**src/rtl/mem_ctrl_gen_if.sv**
```systemverilog
// mem_ctrl_gen_if: groups the 8-bit memory port and the fetch/load/store
// request channels of mem_ctrl_gen.
// slave  = controller side, master = requester/memory side.
interface mem_ctrl_gen_if #(
   parameter int ADDR_W = 32
);
   logic [7:0]        mem_din;
   logic [ADDR_W-1:0] mem_addr;
   logic [7:0]        mem_dout;
   logic              mem_wr;
   logic              if_req;
   logic [ADDR_W-1:0] if_addr;
   logic              if_ack;
   logic [31:0]       if_rdata;
   logic              ld_req;
   logic [1:0]        ld_size;
   logic              ld_unsigned;
   logic [ADDR_W-1:0] ld_addr;
   logic              ld_ack;
   logic [31:0]       ld_rdata;
   logic              st_req;
   logic [1:0]        st_size;
   logic [ADDR_W-1:0] st_addr;
   logic [31:0]       st_wdata;
   logic              st_ack;
   logic              busy;

   modport slave (
      input  mem_din, if_req, if_addr, ld_req, ld_size, ld_unsigned, ld_addr,
             st_req, st_size, st_addr, st_wdata,
      output mem_addr, mem_dout, mem_wr, if_ack, if_rdata, ld_ack, ld_rdata,
             st_ack, busy
   );

   modport master (
      output mem_din, if_req, if_addr, ld_req, ld_size, ld_unsigned, ld_addr,
             st_req, st_size, st_addr, st_wdata,
      input  mem_addr, mem_dout, mem_wr, if_ack, if_rdata, ld_ack, ld_rdata,
             st_ack, busy
   );
endinterface

```
**src/rtl/mem_ctrl_gen.sv**
```systemverilog
// mem_ctrl_gen: byte-serial memory controller arbitrating fetch, load and
// store channels onto one 8-bit synchronous memory port (little-endian).
// Reads overlap address issue with data capture through a MEM_LAT-deep
// capture pipeline. Optional one-entry fetch buffer: MEM_CTRL_FETCH_BUF_EN.
module mem_ctrl_gen #(
   parameter int ADDR_W     = 32,
   parameter int MEM_LAT    = 2,
   parameter int FETCH_PRIO = 0
) (
   input  logic          clk,
   input  logic          rst,
   mem_ctrl_gen_if.slave bus
);
   typedef enum logic [1:0] {ST_IDLE = 2'd0, ST_RD = 2'd1, ST_WR = 2'd2, ST_DONE = 2'd3} state_t;
   typedef enum logic [1:0] {CH_IF = 2'd0, CH_LD = 2'd1, CH_ST = 2'd2} chan_t;

   state_t              r_state;
   chan_t               r_chan;
   logic [ADDR_W-1:0]   r_addr;
   logic [1:0]          r_size;
   logic                r_uns;
   logic [31:0]         r_wdata;
   logic [2:0]          r_n;
   logic [2:0]          r_k;
   logic [1:0]          r_cap_k;
   logic [31:0]         r_data;
   logic [MEM_LAT-1:0]  r_pipe;
   logic [ADDR_W-1:0]   r_mem_addr;
   logic [7:0]          r_mem_dout;
   logic                r_mem_wr;
   logic                r_if_ack;
   logic [31:0]         r_if_rdata;
   logic                r_ld_ack;
   logic [31:0]         r_ld_rdata;
   logic                r_st_ack;
   logic                r_busy;

   logic                w_gnt_if;
   logic                w_gnt_ld;
   logic                w_gnt_st;
   logic                w_issue;
   logic [2:0]          w_k_nxt;
   logic [31:0]         w_word;

`ifdef MEM_CTRL_FETCH_BUF_EN
   logic                r_fb_v;
   logic [ADDR_W-1:0]   r_fb_tag;
   logic [31:0]         r_fb_word;
   logic                r_hit;
   logic                w_hit;

   assign w_hit = r_fb_v && (bus.if_addr == r_fb_tag);
`endif

   // Number of bytes moved for a given access size.
   function automatic logic [2:0] size_to_n(input logic [1:0] size);
      case (size)
         2'd0:    size_to_n = 3'd1;
         2'd1:    size_to_n = 3'd2;
         default: size_to_n = 3'd4;
      endcase
   endfunction

   // Sign/zero extension of the assembled load word.
   function automatic logic [31:0] extend(input logic [31:0] word, input logic [1:0] size,
                                          input logic uns);
      case (size)
         2'd0:    extend = {{24{~uns & word[7]}}, word[7:0]};
         2'd1:    extend = {{16{~uns & word[15]}}, word[15:0]};
         default: extend = word;
      endcase
   endfunction

   assign w_issue = (r_state == ST_RD) && (r_k < r_n);
   assign w_k_nxt = r_k + 3'd1;

   // Fixed-priority grant; a channel whose ack is high is never granted.
   always_comb begin
      w_gnt_if = 1'b0;
      w_gnt_ld = 1'b0;
      w_gnt_st = 1'b0;
      if (FETCH_PRIO == 1) begin
         if (bus.if_req && !r_if_ack)      w_gnt_if = 1'b1;
         else if (bus.st_req && !r_st_ack) w_gnt_st = 1'b1;
         else if (bus.ld_req && !r_ld_ack) w_gnt_ld = 1'b1;
         else                              w_gnt_if = 1'b0;
      end else begin
         if (bus.st_req && !r_st_ack)      w_gnt_st = 1'b1;
         else if (bus.ld_req && !r_ld_ack) w_gnt_ld = 1'b1;
         else if (bus.if_req && !r_if_ack) w_gnt_if = 1'b1;
         else                              w_gnt_st = 1'b0;
      end
   end

   // Read word with the byte arriving this cycle merged into its lane.
   always_comb begin
      w_word = r_data;
      w_word[{r_cap_k, 3'b000} +: 8] = bus.mem_din;
   end

   // Controller FSM: arbitration, byte sequencing, capture and registered outputs.
   always_ff @(posedge clk) begin
      if (rst) begin
         r_state    <= ST_IDLE;
         r_chan     <= CH_IF;
         r_addr     <= {ADDR_W{1'b0}};
         r_size     <= 2'd0;
         r_uns      <= 1'b0;
         r_wdata    <= 32'd0;
         r_n        <= 3'd0;
         r_k        <= 3'd0;
         r_cap_k    <= 2'd0;
         r_data     <= 32'd0;
         r_pipe     <= {MEM_LAT{1'b0}};
         r_mem_addr <= {ADDR_W{1'b0}};
         r_mem_dout <= 8'd0;
         r_mem_wr   <= 1'b0;
         r_if_ack   <= 1'b0;
         r_if_rdata <= 32'd0;
         r_ld_ack   <= 1'b0;
         r_ld_rdata <= 32'd0;
         r_st_ack   <= 1'b0;
         r_busy     <= 1'b0;
`ifdef MEM_CTRL_FETCH_BUF_EN
         r_fb_v     <= 1'b0;
         r_fb_tag   <= {ADDR_W{1'b0}};
         r_fb_word  <= 32'd0;
         r_hit      <= 1'b0;
`endif
      end else begin
         r_if_ack <= 1'b0;
         r_ld_ack <= 1'b0;
         r_st_ack <= 1'b0;
         case (r_state)
            ST_IDLE: begin
               r_mem_wr   <= 1'b0;
               r_mem_addr <= {ADDR_W{1'b0}};
               r_mem_dout <= 8'd0;
               r_busy     <= 1'b0;
               r_k        <= 3'd0;
               r_cap_k    <= 2'd0;
               r_data     <= 32'd0;
               r_pipe     <= {MEM_LAT{1'b0}};
               if (w_gnt_st) begin
                  r_chan     <= CH_ST;
                  r_addr     <= bus.st_addr;
                  r_size     <= bus.st_size;
                  r_wdata    <= bus.st_wdata;
                  r_n        <= size_to_n(bus.st_size);
                  r_mem_wr   <= 1'b1;
                  r_mem_addr <= bus.st_addr;
                  r_mem_dout <= bus.st_wdata[7:0];
                  r_busy     <= 1'b1;
                  r_state    <= ST_WR;
`ifdef MEM_CTRL_FETCH_BUF_EN
                  r_fb_v     <= 1'b0;
`endif
               end else if (w_gnt_ld) begin
                  r_chan     <= CH_LD;
                  r_addr     <= bus.ld_addr;
                  r_size     <= bus.ld_size;
                  r_uns      <= bus.ld_unsigned;
                  r_n        <= size_to_n(bus.ld_size);
                  r_mem_addr <= bus.ld_addr;
                  r_busy     <= 1'b1;
                  r_state    <= ST_RD;
               end else if (w_gnt_if) begin
                  r_chan     <= CH_IF;
                  r_addr     <= bus.if_addr;
                  r_size     <= 2'd2;
                  r_uns      <= 1'b0;
                  r_n        <= 3'd4;
`ifdef MEM_CTRL_FETCH_BUF_EN
                  if (w_hit) begin
                     r_hit      <= 1'b1;
                     r_state    <= ST_DONE;
                  end else begin
                     r_mem_addr <= bus.if_addr;
                     r_busy     <= 1'b1;
                     r_state    <= ST_RD;
                  end
`else
                  r_mem_addr <= bus.if_addr;
                  r_busy     <= 1'b1;
                  r_state    <= ST_RD;
`endif
               end
            end
            ST_RD: begin
               if (w_issue) begin
                  r_k <= w_k_nxt;
                  if (w_k_nxt < r_n) r_mem_addr <= r_addr + ADDR_W'(w_k_nxt);
                  else               r_mem_addr <= {ADDR_W{1'b0}};
               end
               r_pipe <= (r_pipe << 1) | MEM_LAT'(w_issue);
               if (r_pipe[MEM_LAT-1]) begin
                  r_data  <= w_word;
                  r_cap_k <= r_cap_k + 2'd1;
                  if (r_cap_k == (r_n[1:0] - 2'd1)) begin
                     r_busy  <= 1'b0;
                     r_state <= ST_DONE;
                     if (r_chan == CH_IF) begin
                        r_if_ack   <= 1'b1;
                        r_if_rdata <= w_word;
`ifdef MEM_CTRL_FETCH_BUF_EN
                        r_fb_v     <= 1'b1;
                        r_fb_tag   <= r_addr;
                        r_fb_word  <= w_word;
`endif
                     end else begin
                        r_ld_ack   <= 1'b1;
                        r_ld_rdata <= extend(w_word, r_size, r_uns);
                     end
                  end
               end
            end
            ST_WR: begin
               if (w_k_nxt < r_n) begin
                  r_k        <= w_k_nxt;
                  r_mem_addr <= r_addr + ADDR_W'(w_k_nxt);
                  r_mem_dout <= r_wdata[{w_k_nxt[1:0], 3'b000} +: 8];
               end else begin
                  r_mem_wr   <= 1'b0;
                  r_mem_addr <= {ADDR_W{1'b0}};
                  r_mem_dout <= 8'd0;
                  r_st_ack   <= 1'b1;
                  r_busy     <= 1'b0;
                  r_state    <= ST_DONE;
               end
            end
            ST_DONE: begin
`ifdef MEM_CTRL_FETCH_BUF_EN
               // A buffer hit spends one cycle here silently, then acks from the buffer.
               if (r_hit) begin
                  r_hit      <= 1'b0;
                  r_if_ack   <= 1'b1;
                  r_if_rdata <= r_fb_word;
               end else begin
                  r_state    <= ST_IDLE;
               end
`else
               r_state <= ST_IDLE;
`endif
            end
            default: r_state <= ST_IDLE;
         endcase
      end
   end

   assign bus.mem_addr = r_mem_addr;
   assign bus.mem_dout = r_mem_dout;
   assign bus.mem_wr   = r_mem_wr;
   assign bus.if_ack   = r_if_ack;
   assign bus.if_rdata = r_if_rdata;
   assign bus.ld_ack   = r_ld_ack;
   assign bus.ld_rdata = r_ld_rdata;
   assign bus.st_ack   = r_st_ack;
   assign bus.busy     = r_busy;
endmodule
```
**src/flat_wrapper.sv**
```systemverilog
// flat-port wrapper written by rule: the top's interface ports become plain ports
module mem_ctrl_gen_flat 
#(
   parameter int ADDR_W     = 32,
   parameter int MEM_LAT    = 2,
   parameter int FETCH_PRIO = 0
)
  (clk, rst, bus_mem_din, bus_if_req, bus_if_addr, bus_ld_req, bus_ld_size, bus_ld_unsigned, bus_ld_addr, bus_st_req, bus_st_size, bus_st_addr, bus_st_wdata, bus_mem_addr, bus_mem_dout, bus_mem_wr, bus_if_ack, bus_if_rdata, bus_ld_ack, bus_ld_rdata, bus_st_ack, bus_busy);
  mem_ctrl_gen_if #(.ADDR_W(ADDR_W)) bus_i ();
  input  logic clk;
  input  logic rst;
  input wire logic [$bits(bus_i.mem_din)-1:0] bus_mem_din;
  input wire logic [$bits(bus_i.if_req)-1:0] bus_if_req;
  input wire logic [$bits(bus_i.if_addr)-1:0] bus_if_addr;
  input wire logic [$bits(bus_i.ld_req)-1:0] bus_ld_req;
  input wire logic [$bits(bus_i.ld_size)-1:0] bus_ld_size;
  input wire logic [$bits(bus_i.ld_unsigned)-1:0] bus_ld_unsigned;
  input wire logic [$bits(bus_i.ld_addr)-1:0] bus_ld_addr;
  input wire logic [$bits(bus_i.st_req)-1:0] bus_st_req;
  input wire logic [$bits(bus_i.st_size)-1:0] bus_st_size;
  input wire logic [$bits(bus_i.st_addr)-1:0] bus_st_addr;
  input wire logic [$bits(bus_i.st_wdata)-1:0] bus_st_wdata;
  output wire logic [$bits(bus_i.mem_addr)-1:0] bus_mem_addr;
  output wire logic [$bits(bus_i.mem_dout)-1:0] bus_mem_dout;
  output wire logic [$bits(bus_i.mem_wr)-1:0] bus_mem_wr;
  output wire logic [$bits(bus_i.if_ack)-1:0] bus_if_ack;
  output wire logic [$bits(bus_i.if_rdata)-1:0] bus_if_rdata;
  output wire logic [$bits(bus_i.ld_ack)-1:0] bus_ld_ack;
  output wire logic [$bits(bus_i.ld_rdata)-1:0] bus_ld_rdata;
  output wire logic [$bits(bus_i.st_ack)-1:0] bus_st_ack;
  output wire logic [$bits(bus_i.busy)-1:0] bus_busy;
  assign bus_i.mem_din = bus_mem_din;
  assign bus_i.if_req = bus_if_req;
  assign bus_i.if_addr = bus_if_addr;
  assign bus_i.ld_req = bus_ld_req;
  assign bus_i.ld_size = bus_ld_size;
  assign bus_i.ld_unsigned = bus_ld_unsigned;
  assign bus_i.ld_addr = bus_ld_addr;
  assign bus_i.st_req = bus_st_req;
  assign bus_i.st_size = bus_st_size;
  assign bus_i.st_addr = bus_st_addr;
  assign bus_i.st_wdata = bus_st_wdata;
  assign bus_mem_addr = bus_i.mem_addr;
  assign bus_mem_dout = bus_i.mem_dout;
  assign bus_mem_wr = bus_i.mem_wr;
  assign bus_if_ack = bus_i.if_ack;
  assign bus_if_rdata = bus_i.if_rdata;
  assign bus_ld_ack = bus_i.ld_ack;
  assign bus_ld_rdata = bus_i.ld_rdata;
  assign bus_st_ack = bus_i.st_ack;
  assign bus_busy = bus_i.busy;
  mem_ctrl_gen #(.ADDR_W(ADDR_W), .MEM_LAT(MEM_LAT), .FETCH_PRIO(FETCH_PRIO)) u_core (.clk(clk), .rst(rst), .bus(bus_i));
endmodule
```
**config.mk**
```make
export PLATFORM = asap7
export DESIGN_NAME = mem_ctrl_gen_flat
export DESIGN_NICKNAME = d
export VERILOG_FILES = /design/src/rtl/mem_ctrl_gen_if.sv /design/src/rtl/mem_ctrl_gen.sv /design/src/flat_wrapper.sv
export SDC_FILE = /design/constraint.sdc
export NUM_CORES = 1
export LEC_CHECK = 0
export BUFFER_PORTS_ARGS = -buffer_cell BUFx2_ASAP7_75t_R
export CORE_AREA = 1 1 18.8 19
export CORNER = TC
export CTS_CLUSTER_DIAMETER = 10
export DETAILED_ROUTE_END_ITERATION = 8
export DIE_AREA = 0 0 19.8 20
export GPL_TIMING_DRIVEN = 0
export PLACE_DENSITY = 0.79
export RECOVER_POWER = 50
export SLEW_MARGIN = 0
export SYNTH_ARGS = -nofsm -noshare
export SYNTH_HDL_FRONTEND = slang
export SYNTH_SLANG_ARGS = --single-unit
```
**constraint.sdc**
```tcl
# times in ps, capacitances in fF
create_clock -name clk -period 660 [get_ports clk]
set_clock_uncertainty 5 [all_clocks]
set_input_delay 132 -clock clk [delete_from_list [all_inputs] [get_ports clk]]
set_output_delay 132 -clock clk [all_outputs]
set_load 5 [all_outputs]
```
==> flow_summary.toml, run 1 <==
[synthesis]
ys_ff_latch = 221
synth_nets = 1437
synthesis.area_um2 = 171
ys_top_cells_by_area = "DFFHQNx1, OA211x2, NAND2x1"
ys_types = 38
syn_area_per_cell_um2 = 0.132
syn_inst = 1289
synth_top_area_share_pct = 37.8
ys_warn_count = 1
synth-seq-area-share_pct = 37.8
yosysTopAreaCell = "DFFHQNx1"

[place]
io_buffers = 253
post-dp-hpwl_mm = 3.42
gp_congestion = 0.602

[finish]
fin_util_pct = 63.1
mostFrequentLayoutCell = "BUFx2"
num-nets-final = 1719
nFillCells = 1731
layout_common_cells = "BUFx2, DFFHQNx1, NAND2x1, INVx1, OA211x2"
drive_above_1_share_pct = 46.2
area_growth_pct = 17.2
diodes = 0

[floorplan]
rows = 66
core_area_um2 = 317
die_width_um = 19.8
io_pins = 255
die_area_um2 = 396
die_h_um = 20
start_util_pct = 53.9

[clock_tree]
cts_sinks = 221
root_buffer = "BUFx4"
clock_latency_ps = 99
clkTransAtPathRegs_ps = 16
cts_resized = 0
cts_tree = "built"
cts_made_buffers = 27
h-tree-depth = 1
postCtsSetupBuffers = 0
hold_buffers = 0
cts_buffer_depth = 3

[critical_path]
endpoint_kind = "flop"
arrival_ps = 628
critPathMaxFanout = 10
crit_required_ps = 737
criticalPathCategory = "flop to flop"
critPathLaunchType = "flop"

[route]
routed_wl_mm = 4.37
firstDrtPassIters = 4
vias_per_cell = 8.03
ant_nets = 0
route.m4.wl_um = 606
drt_iter0_drc = 457
avgRoutedWirePerCell_um = 2.54
dr_wl_m3_mm = 2.08
routed.top_layer = "M6"
drc = 0
wl_m2_mm = 1.48
dr_total_vias = 13800

[sta]
setup_viol = 0
fmax_mhz = 1820
rsz0062_at_grt = "false"
relSlewSlack_pct = 69.3
period_minus_slack_ps = 551
timing.final.hold_violations = 0
hold_ws_ps = 56.4
fin_setup_tns_ps = 0
slew_violations = 0
fin_crit_sh_pct = 83.4
worst_pin_slew_ps = 98.4

[hold_path]
hp-class = "flop to flop"

[power_and_ir_drop]
swShare_pct = 30.1
power_density_nw_per_um2 = 5550
p_int_mw = 0.775
p_sw_mw = 0.334
combPwrFrac_pct = 25.8
power_mw = 1.11
pwr-share-clk_pct = 30.7
p_leak_nw = 180
peakVddDrop_v = 0.00196
seqPwrFrac_pct = 43.6

[global_routing]
grt_pass1_wl_mm = 6.55
grt_max_degree = 14
grt_pass1_vias = 12800
grt_overflow = 0
grt_usage_pct = 12.8

[outcome]
outcome = "completed"

[run]
drv_cap = 0
## worst max-delay path, stage by stage, from the launching register on
cell	delay (ps)
DFFHQNx1	67
BUFx2	45
BUFx2	41
XNOR2x2	44
INVx1	16
FAx1	34
FAx1	41
INVx1	24
OR4x1	38
BUFx2	32
OR5x1	50
XOR2x2	35
AO221x1	30
AND3x1	26
## final timing paths
path	start	to	slack (ps)	cells after the start
setup reg to reg	u_core.r_k[1]	u_core.bus.mem_addr[25]	109	13
hold / removal	u_core.bus.ld_rdata[23]	u_core.bus.ld_rdata[23]	56	1
hold reg to reg	u_core.bus.ld_rdata[23]	u_core.bus.ld_rdata[23]	56	1
setup / recovery	u_core.r_k[1]	u_core.bus.mem_addr[25]	109	13
## state kept, by name, indices dropped and copies added, names as in the netlist
name / cells
u_core.r_size: 2
u_core.bus.mem_addr: 32
u_core.bus.mem_wr: 1
u_core.bus.if_ack: 1
u_core.r_cap_k: 2
u_core.r_n: 2
u_core.r_wdata: 32
u_core.bus.busy: 1
u_core.bus.mem_dout: 8
u_core.bus.ld_ack: 1
u_core.bus.st_ack: 1
u_core.bus.ld_rdata: 32
u_core.r_data: 32
u_core.r_uns: 1
u_core.r_k: 3
u_core.bus.if_rdata: 32
u_core.r_addr: 32
u_core.r_pipe: 2
u_core.r_state: 2
u_core.r_chan: 2
## logic make-up after synthesis
group                    share of synthesized area [%]
AO/OA/AOI/OAI                                     31.1
XOR/XNOR                                          2.26
adder cells (fa/ha/maj)                          0.393
buffers and inverters                             9.25
flip-flops                                        37.8
AND/OR/NAND/NOR                                   19.3
## routing by layer
layer / global-route usage (%) / vias up
M4: 3.79 / 220
M7: 0 / -
M6: 0 / 0
M5: 3.44 / 2
M1: - / 5201
M3: 26.0 / 1172
M2: 29.1 / 7229
## synth_stat cells
cell type	n
AND4x1	1
FAx1	2
INVx2	1
OR5x1	8
BUFx6f	3
NAND2x1	154
AO221x1	35
BUFx12f	1
AO32x1	14
AO21x1	56
MAJx2	2
OAI22x1	33
OA33x2	1
NAND3x1	1
AO211x2	1
OAI21x1	16
AOI221x1	24
AO222x2	55
OR2x2	33
XOR2x2	18
BUFx3	2
OA31x2	2
INVx1	148
OA21x2	19
DFFHQNx1	221
AND2x2	43
OR3x1	33
AO22x1	1
AOI21x1	11
AOI211x1	2
AND3x1	31
OA211x2	134
NOR2x1	38
OR4x1	21
BUFx2	115
XNOR2x2	5
NOR3x1	3
XNOR2x1	1
## through the flow
step / setup WS [ps] / instance area, um^2 / cells
CTS: 114 / 200 / 1721
detailed placement: 119 / 193 / 1674
global placement: 122 / 193 / 1674
floorplan: 160 / 171 / 1289
global route: 91.1 / 200 / 1721
finish: 109 / 200 / 1721
## area by class of cell
class                           count  area, um^2  area share [%]
Sequential cell                   221        64.4            32.2
Multi-Input combinational cell    798        90.4            45.2
Buffer                            121        9.16            4.58
Inverter                          149        6.52            3.26
Clock inverter                      2       0.175          0.0875
Timing Repair Buffer              253        18.4            9.23
Clock buffer                       45        6.91            3.46
Tap cell                          132        3.85            1.93
## power by group through the flow
stage / Clock (mW) / Combinational [mW] / Sequential (mW)
6_report: 0.340 / 0.286 / 0.483
5_1_grt: 0.354 / 0.296 / 0.485
4_1_cts: 0.340 / 0.285 / 0.483
3_5_place_dp: 0 / 0.284 / 0.496
3_3_place_gp: 0 / 0.281 / 0.495
2_1_floorplan: 0 / 0.219 / 0.490
No activity file was read; power rests on OpenSTA's default activity.
==> inputs of run 2 (changes only) <==
--- a/config.mk
+++ b/config.mk
@@ -6,13 +6,13 @@
 export NUM_CORES = 1
 export LEC_CHECK = 0
 export BUFFER_PORTS_ARGS = -buffer_cell BUFx2_ASAP7_75t_R
-export CORE_AREA = 1 1 18.8 19
+export CORE_AREA = 1 1 19.4 19.6
 export CORNER = TC
 export CTS_CLUSTER_DIAMETER = 10
 export DETAILED_ROUTE_END_ITERATION = 8
-export DIE_AREA = 0 0 19.8 20
+export DIE_AREA = 0 0 20.4 20.6
 export GPL_TIMING_DRIVEN = 0
-export PLACE_DENSITY = 0.79
+export PLACE_DENSITY = 0.78
 export RECOVER_POWER = 50
 export SLEW_MARGIN = 0
 export SYNTH_ARGS = -nofsm -noshare
==> constraint.sdc (replaced) <==
# times in ps, capacitances in fF
create_clock -name clk -period 482 [get_ports clk]
set_clock_uncertainty 5 [all_clocks]
set_input_delay 96.4 -clock clk [delete_from_list [all_inputs] [get_ports clk]]
set_output_delay 96.4 -clock clk [all_outputs]
set_load 5 [all_outputs]
==> flow_summary.toml, run 2 (same netlist as run 1, synthesis figures left out) <==
[power_and_ir_drop]
p_leak_nw = 180
power_density_nw_per_um2 = 7570
peakVddDrop_v = 0.00255

[global_routing]
grt_usage_pct = 12.3
grt_pass1_wl_mm = 6.67
grt_overflow = 0
grt_max_degree = 20
grt_pass1_vias = 12700

[clock_tree]
h-tree-depth = 1
cts_sinks = 221
cts_made_buffers = 27
clkTransAtPathRegs_ps = 17
clock_latency_ps = 103
cts_tree = "built"
root_buffer = "BUFx4"
cts_buffer_depth = 3

[route]
firstDrtPassIters = 5
dr_total_vias = 13900
drc = 0
routed_wl_mm = 4.42
wl_m2_mm = 1.50
drt_iter0_drc = 420
vias_per_cell = 8.04
ant_nets = 0
route.m4.wl_um = 627
avgRoutedWirePerCell_um = 2.55
dr_wl_m3_mm = 2.08

[hold_path]
min_path_cells = 2
min-delay-start = "bus_st_wdata[23]"
hp-class = "input pin to flop"
hold_end = "u_core.r_wdata[23]"

[place]
io_buffers = 253
dp_slack_ps = -32.6
post-dp-hpwl_mm = 3.43
gp_congestion = 0.612

[sta]
layout_setup_ws_ps = 10.7
setup_viol = 0
period_minus_slack_ps = 471
fmax_mhz = 2120
timing.final.hold_violations = 0
hold_ws_ps = 21.2
fin_crit_sh_pct = 97.8
relSlewSlack_pct = 67.9
fin_setup_tns_ps = 0
slew_violations = 0
rsz0062_at_grt = "false"
worst_pin_slew_ps = 103

[floorplan]
start_util_pct = 50.6
core_area_um2 = 337
die_area_um2 = 420
die_h_um = 20.6
io_pins = 255
rows = 68
die_width_um = 20.4

[critical_path]
cp-startpoint = "u_core.r_k[0]"
arrival_ps = 553
critPathMaxFanout = 10
critPathLaunchType = "flop"
endpoint_kind = "flop"
r2r-start = "u_core.r_k[0]"
r2r_setup_slack_ps = 11
crit_required_ps = 564
r2r_cells = 12
r2r-end = "u_core.bus.mem_addr[25]"
criticalPathCategory = "flop to flop"

[finish]
area_growth_pct = 17.4
mostFrequentLayoutCell = "BUFx2"
num-nets-final = 1721
drive_above_1_share_pct = 46.4
diodes = 0
layout_common_cells = "BUFx2, DFFHQNx1, NAND2x1, INVx1, OA211x2"

[run]
drv_cap = 0

[outcome]
outcome = "completed"
==> run 2: changes by cell type in the layout (fill, tap and decap cells not counted), moves of 2 or more <==
cell    delta
BUFx10     -2
BUFx2      +2
INVx6      +2
BUFx3      +4
==> run 2: power breakdown <==
part,switching [mW],internal [mW]
registers,0.0437,0.617
logic,0.217,0.177
clock network,0.200,0.262
==> run 2: area by class of cell <==
cell class / instances / area (um^2)
buffer: 120 / 9.19
clock buffer: 48 / 6.87
clock inverter: 2 / 0.233
fill: 1823 / 137
inverter: 149 / 6.52
multi-input combinational: 798 / 90.4
sequential: 221 / 64.4
tap: 136 / 3.97
timing repair buffer: 256 / 18.7
==> run 2: timing repair <==
item	CTS	global route
endpoints found under the hold margin	0	0
setup endpoints to repair	7	0
setup buffers	3	0
hold buffers	0	0
gates resized for setup	1	0
==> run 2: critical path, stage by stage, from the launching register on <==
cell,delay [ps]
DFFHQNx1,61
BUFx3,34
XNOR2x2,43
INVx1,15
FAx1,31
FAx1,37
INVx1,22
OR4x1,37
BUFx3,28
OR5x1,49
XOR2x2,35
AO221x1,30
AND3x1,25
==> run 2: worst max path at each step <==
stage	cells past startpoint	to	slack [ps]
after global routing	12	u_core.bus.mem_addr[25]	0.2
after global placement	13	u_core.bus.mem_addr[25]	-31
final	12	u_core.bus.mem_addr[25]	11
after floorplan	13	u_core.bus.mem_addr[25]	2
after CTS	12	u_core.bus.mem_addr[25]	15
after detailed placement	13	u_core.bus.mem_addr[25]	-33
==> run 2: through the flow <==
step	util [%]	cell area [um^2]	total power, mW	cells
3_3_place_gp	57.3	193	1.06	1678
6_report	59.4	200	1.52	1730
4_1_cts	59.5	200	1.52	1730
2_1_floorplan	-	171	0.972	1289
3_5_place_dp	57.3	193	1.07	1678
5_1_grt	59.4	200	1.55	1730
==> run 2: per-layer routing <==
layer,global-route usage [%],part of all wire [%],vias to the layer above
M2,28.2,34,7251
M7,0,0,-
M1,-,-,5208
M6,0,0,0
M3,24.3,47,1219
M5,3.85,4.9,2
M4,3.75,14,230
==> inputs of run 3 (changes only) <==
--- a/config.mk
+++ b/config.mk
@@ -6,11 +6,11 @@
 export NUM_CORES = 1
 export LEC_CHECK = 0
 export BUFFER_PORTS_ARGS = -buffer_cell BUFx2_ASAP7_75t_R
-export CORE_AREA = 1 1 19.4 19.6
+export CORE_AREA = 2 2 20.4 20.6
 export CORNER = TC
 export CTS_CLUSTER_DIAMETER = 10
 export DETAILED_ROUTE_END_ITERATION = 8
-export DIE_AREA = 0 0 20.4 20.6
+export DIE_AREA = 0 0 22.4 22.6
 export GPL_TIMING_DRIVEN = 0
 export PLACE_DENSITY = 0.78
 export RECOVER_POWER = 50
==> flow_summary.toml, run 3 (same netlist as run 1, synthesis figures left out) <==
[critical_path]
critPathMaxFanout = 8
crit_required_ps = 562
critPathLaunchType = "flop"
arrival_ps = 554
criticalPathCategory = "flop to flop"
endpoint_kind = "flop"

[finish]
final-instance-count-excl-fill = 1729
diodes = 0
num-nets-final = 1724
area_growth_pct = 17.4
layout_common_cells = "BUFx2, DFFHQNx1, NAND2x1, INVx1, OA211x2"
drive_above_1_share_pct = 46.4
mostFrequentLayoutCell = "BUFx2"

[global_routing]
grt_usage_pct = 10.7
grt_pass1_wl_mm = 7.00
grt_pass1_vias = 12600
grt_max_degree = 20
grt_overflow = 0

[place]
post-dp-hpwl_mm = 3.77
post-place-cells = 1678
gp_congestion = 0.606
io_buffers = 253

[sta]
period_minus_slack_ps = 474
fin_setup_tns_ps = 0
worst_pin_slew_ps = 98.5
setup_viol = 0
relSlewSlack_pct = 69.2
fmax_mhz = 2110
timing.final.hold_violations = 0
slew_violations = 0
fin_crit_sh_pct = 98.4

[floorplan]
die_area_um2 = 506
rows = 68
die_width_um = 22.4
die_h_um = 22.6
start_util_pct = 50.8
io_pins = 255
core_area_um2 = 336

[hold_path]
hp-class = "input pin to flop"

[route]
drt_iter0_drc = 370
dr_total_vias = 13900
drc = 0
vias_per_cell = 8.06
routed_wl_mm = 4.72
ant_nets = 0
firstDrtPassIters = 5
avgRoutedWirePerCell_um = 2.73

[power_and_ir_drop]
p_int_mw = 1.05
peakVddDrop_v = 0.00251
seqPwrFrac_pct = 43.9
power_density_nw_per_um2 = 7510
power_mw = 1.50
combPwrFrac_pct = 26.3
p_leak_nw = 181
pwr-share-clk_pct = 29.8
swShare_pct = 30.1
p_sw_mw = 0.453

[clock_tree]
root_buffer = "BUFx4"
cts_buffer_depth = 3
cts_tree = "built"
clock_latency_ps = 100
hold_buffers = 0
cts_made_buffers = 26
clkTransAtPathRegs_ps = 17
h-tree-depth = 1
cts_sinks = 221

[outcome]
outcome = "completed"

[run]
drv_cap = 0
run 3: timing repair:
action / 4_1_cts / 5_1_grt
setup buffers: 3 / 4
hold endpoints to repair: 0 / 0
pin swaps: 2 / 2
endpoints found under the setup margin: 6 / 4
resized for setup: 1 / 5
run 3: per-stage QoR:
step / cell area, um^2 / util, % / hold slack, ps / worst slack (ps)
after floorplan: 171 / - / 53.7 / 2.11
after global placement: 193 / 57.5 / 56.4 / -30.8
after detailed placement: 193 / 57.5 / 56.2 / -34.4
after CTS: 200 / 59.5 / 20.0 / 1.54
after global routing: 200 / 59.6 / 17.1 / -0.0689
final: 200 / 59.6 / 22.8 / 7.82
run 3: final cells by class:
class                      count  area (um^2)
buffer                       120         9.32
clock buffer                  44         6.62
clock inverter                 1       0.0729
fill                        1776          136
inverter                     149         6.53
multi-input combinational    798         90.4
sequential                   221         64.4
tap                          136         3.97
timing repair buffer         260         19.0
run 3: worst paths after layout:
path	depth (start not counted)	startpoint	slack (ps)	endpoint
worst min-delay path	2	bus_st_wdata[23]	23	u_core.r_wdata[23]
worst max-delay path	12	u_core.r_k[0]	8	u_core.bus.mem_addr[25]
worst max register to register	12	u_core.r_k[0]	8	u_core.bus.mem_addr[25]
worst min register to register	1	u_core.bus.ld_rdata[30]	56	u_core.bus.ld_rdata[30]
run 3: power groups by stage:
stage | sequential, mW | clock, mW | combinational [mW]
2_1_floorplan | 0.672 | 0 | 0.300
4_1_cts | 0.660 | 0.449 | 0.392
5_1_grt | 0.662 | 0.466 | 0.412
6_report | 0.660 | 0.448 | 0.396
3_3_place_gp | 0.677 | 0 | 0.388
3_5_place_dp | 0.678 | 0 | 0.390
run 3: critical path, stage by stage (launching register included):
cell	delay, ps
DFFHQNx1	72
BUFx6f	27
XNOR2x2	38
INVx1	16
FAx1	34
FAx1	43
INVx1	20
OR4x1	40
BUFx6f	24
OR5x1	47
XOR2x2	35
AO221x1	30
AND3x1	26
run 3: routing by layer:
metal | share of wire (%) | GRT usage (%) | routed length, um
M7 | 0 | 0 | 0
M6 | 0 | 0 | 0
M5 | 5.8 | 3.35 | 276
M4 | 13 | 4.04 | 620
M3 | 47 | 22.0 | 2230
M2 | 34 | 22.6 | 1600
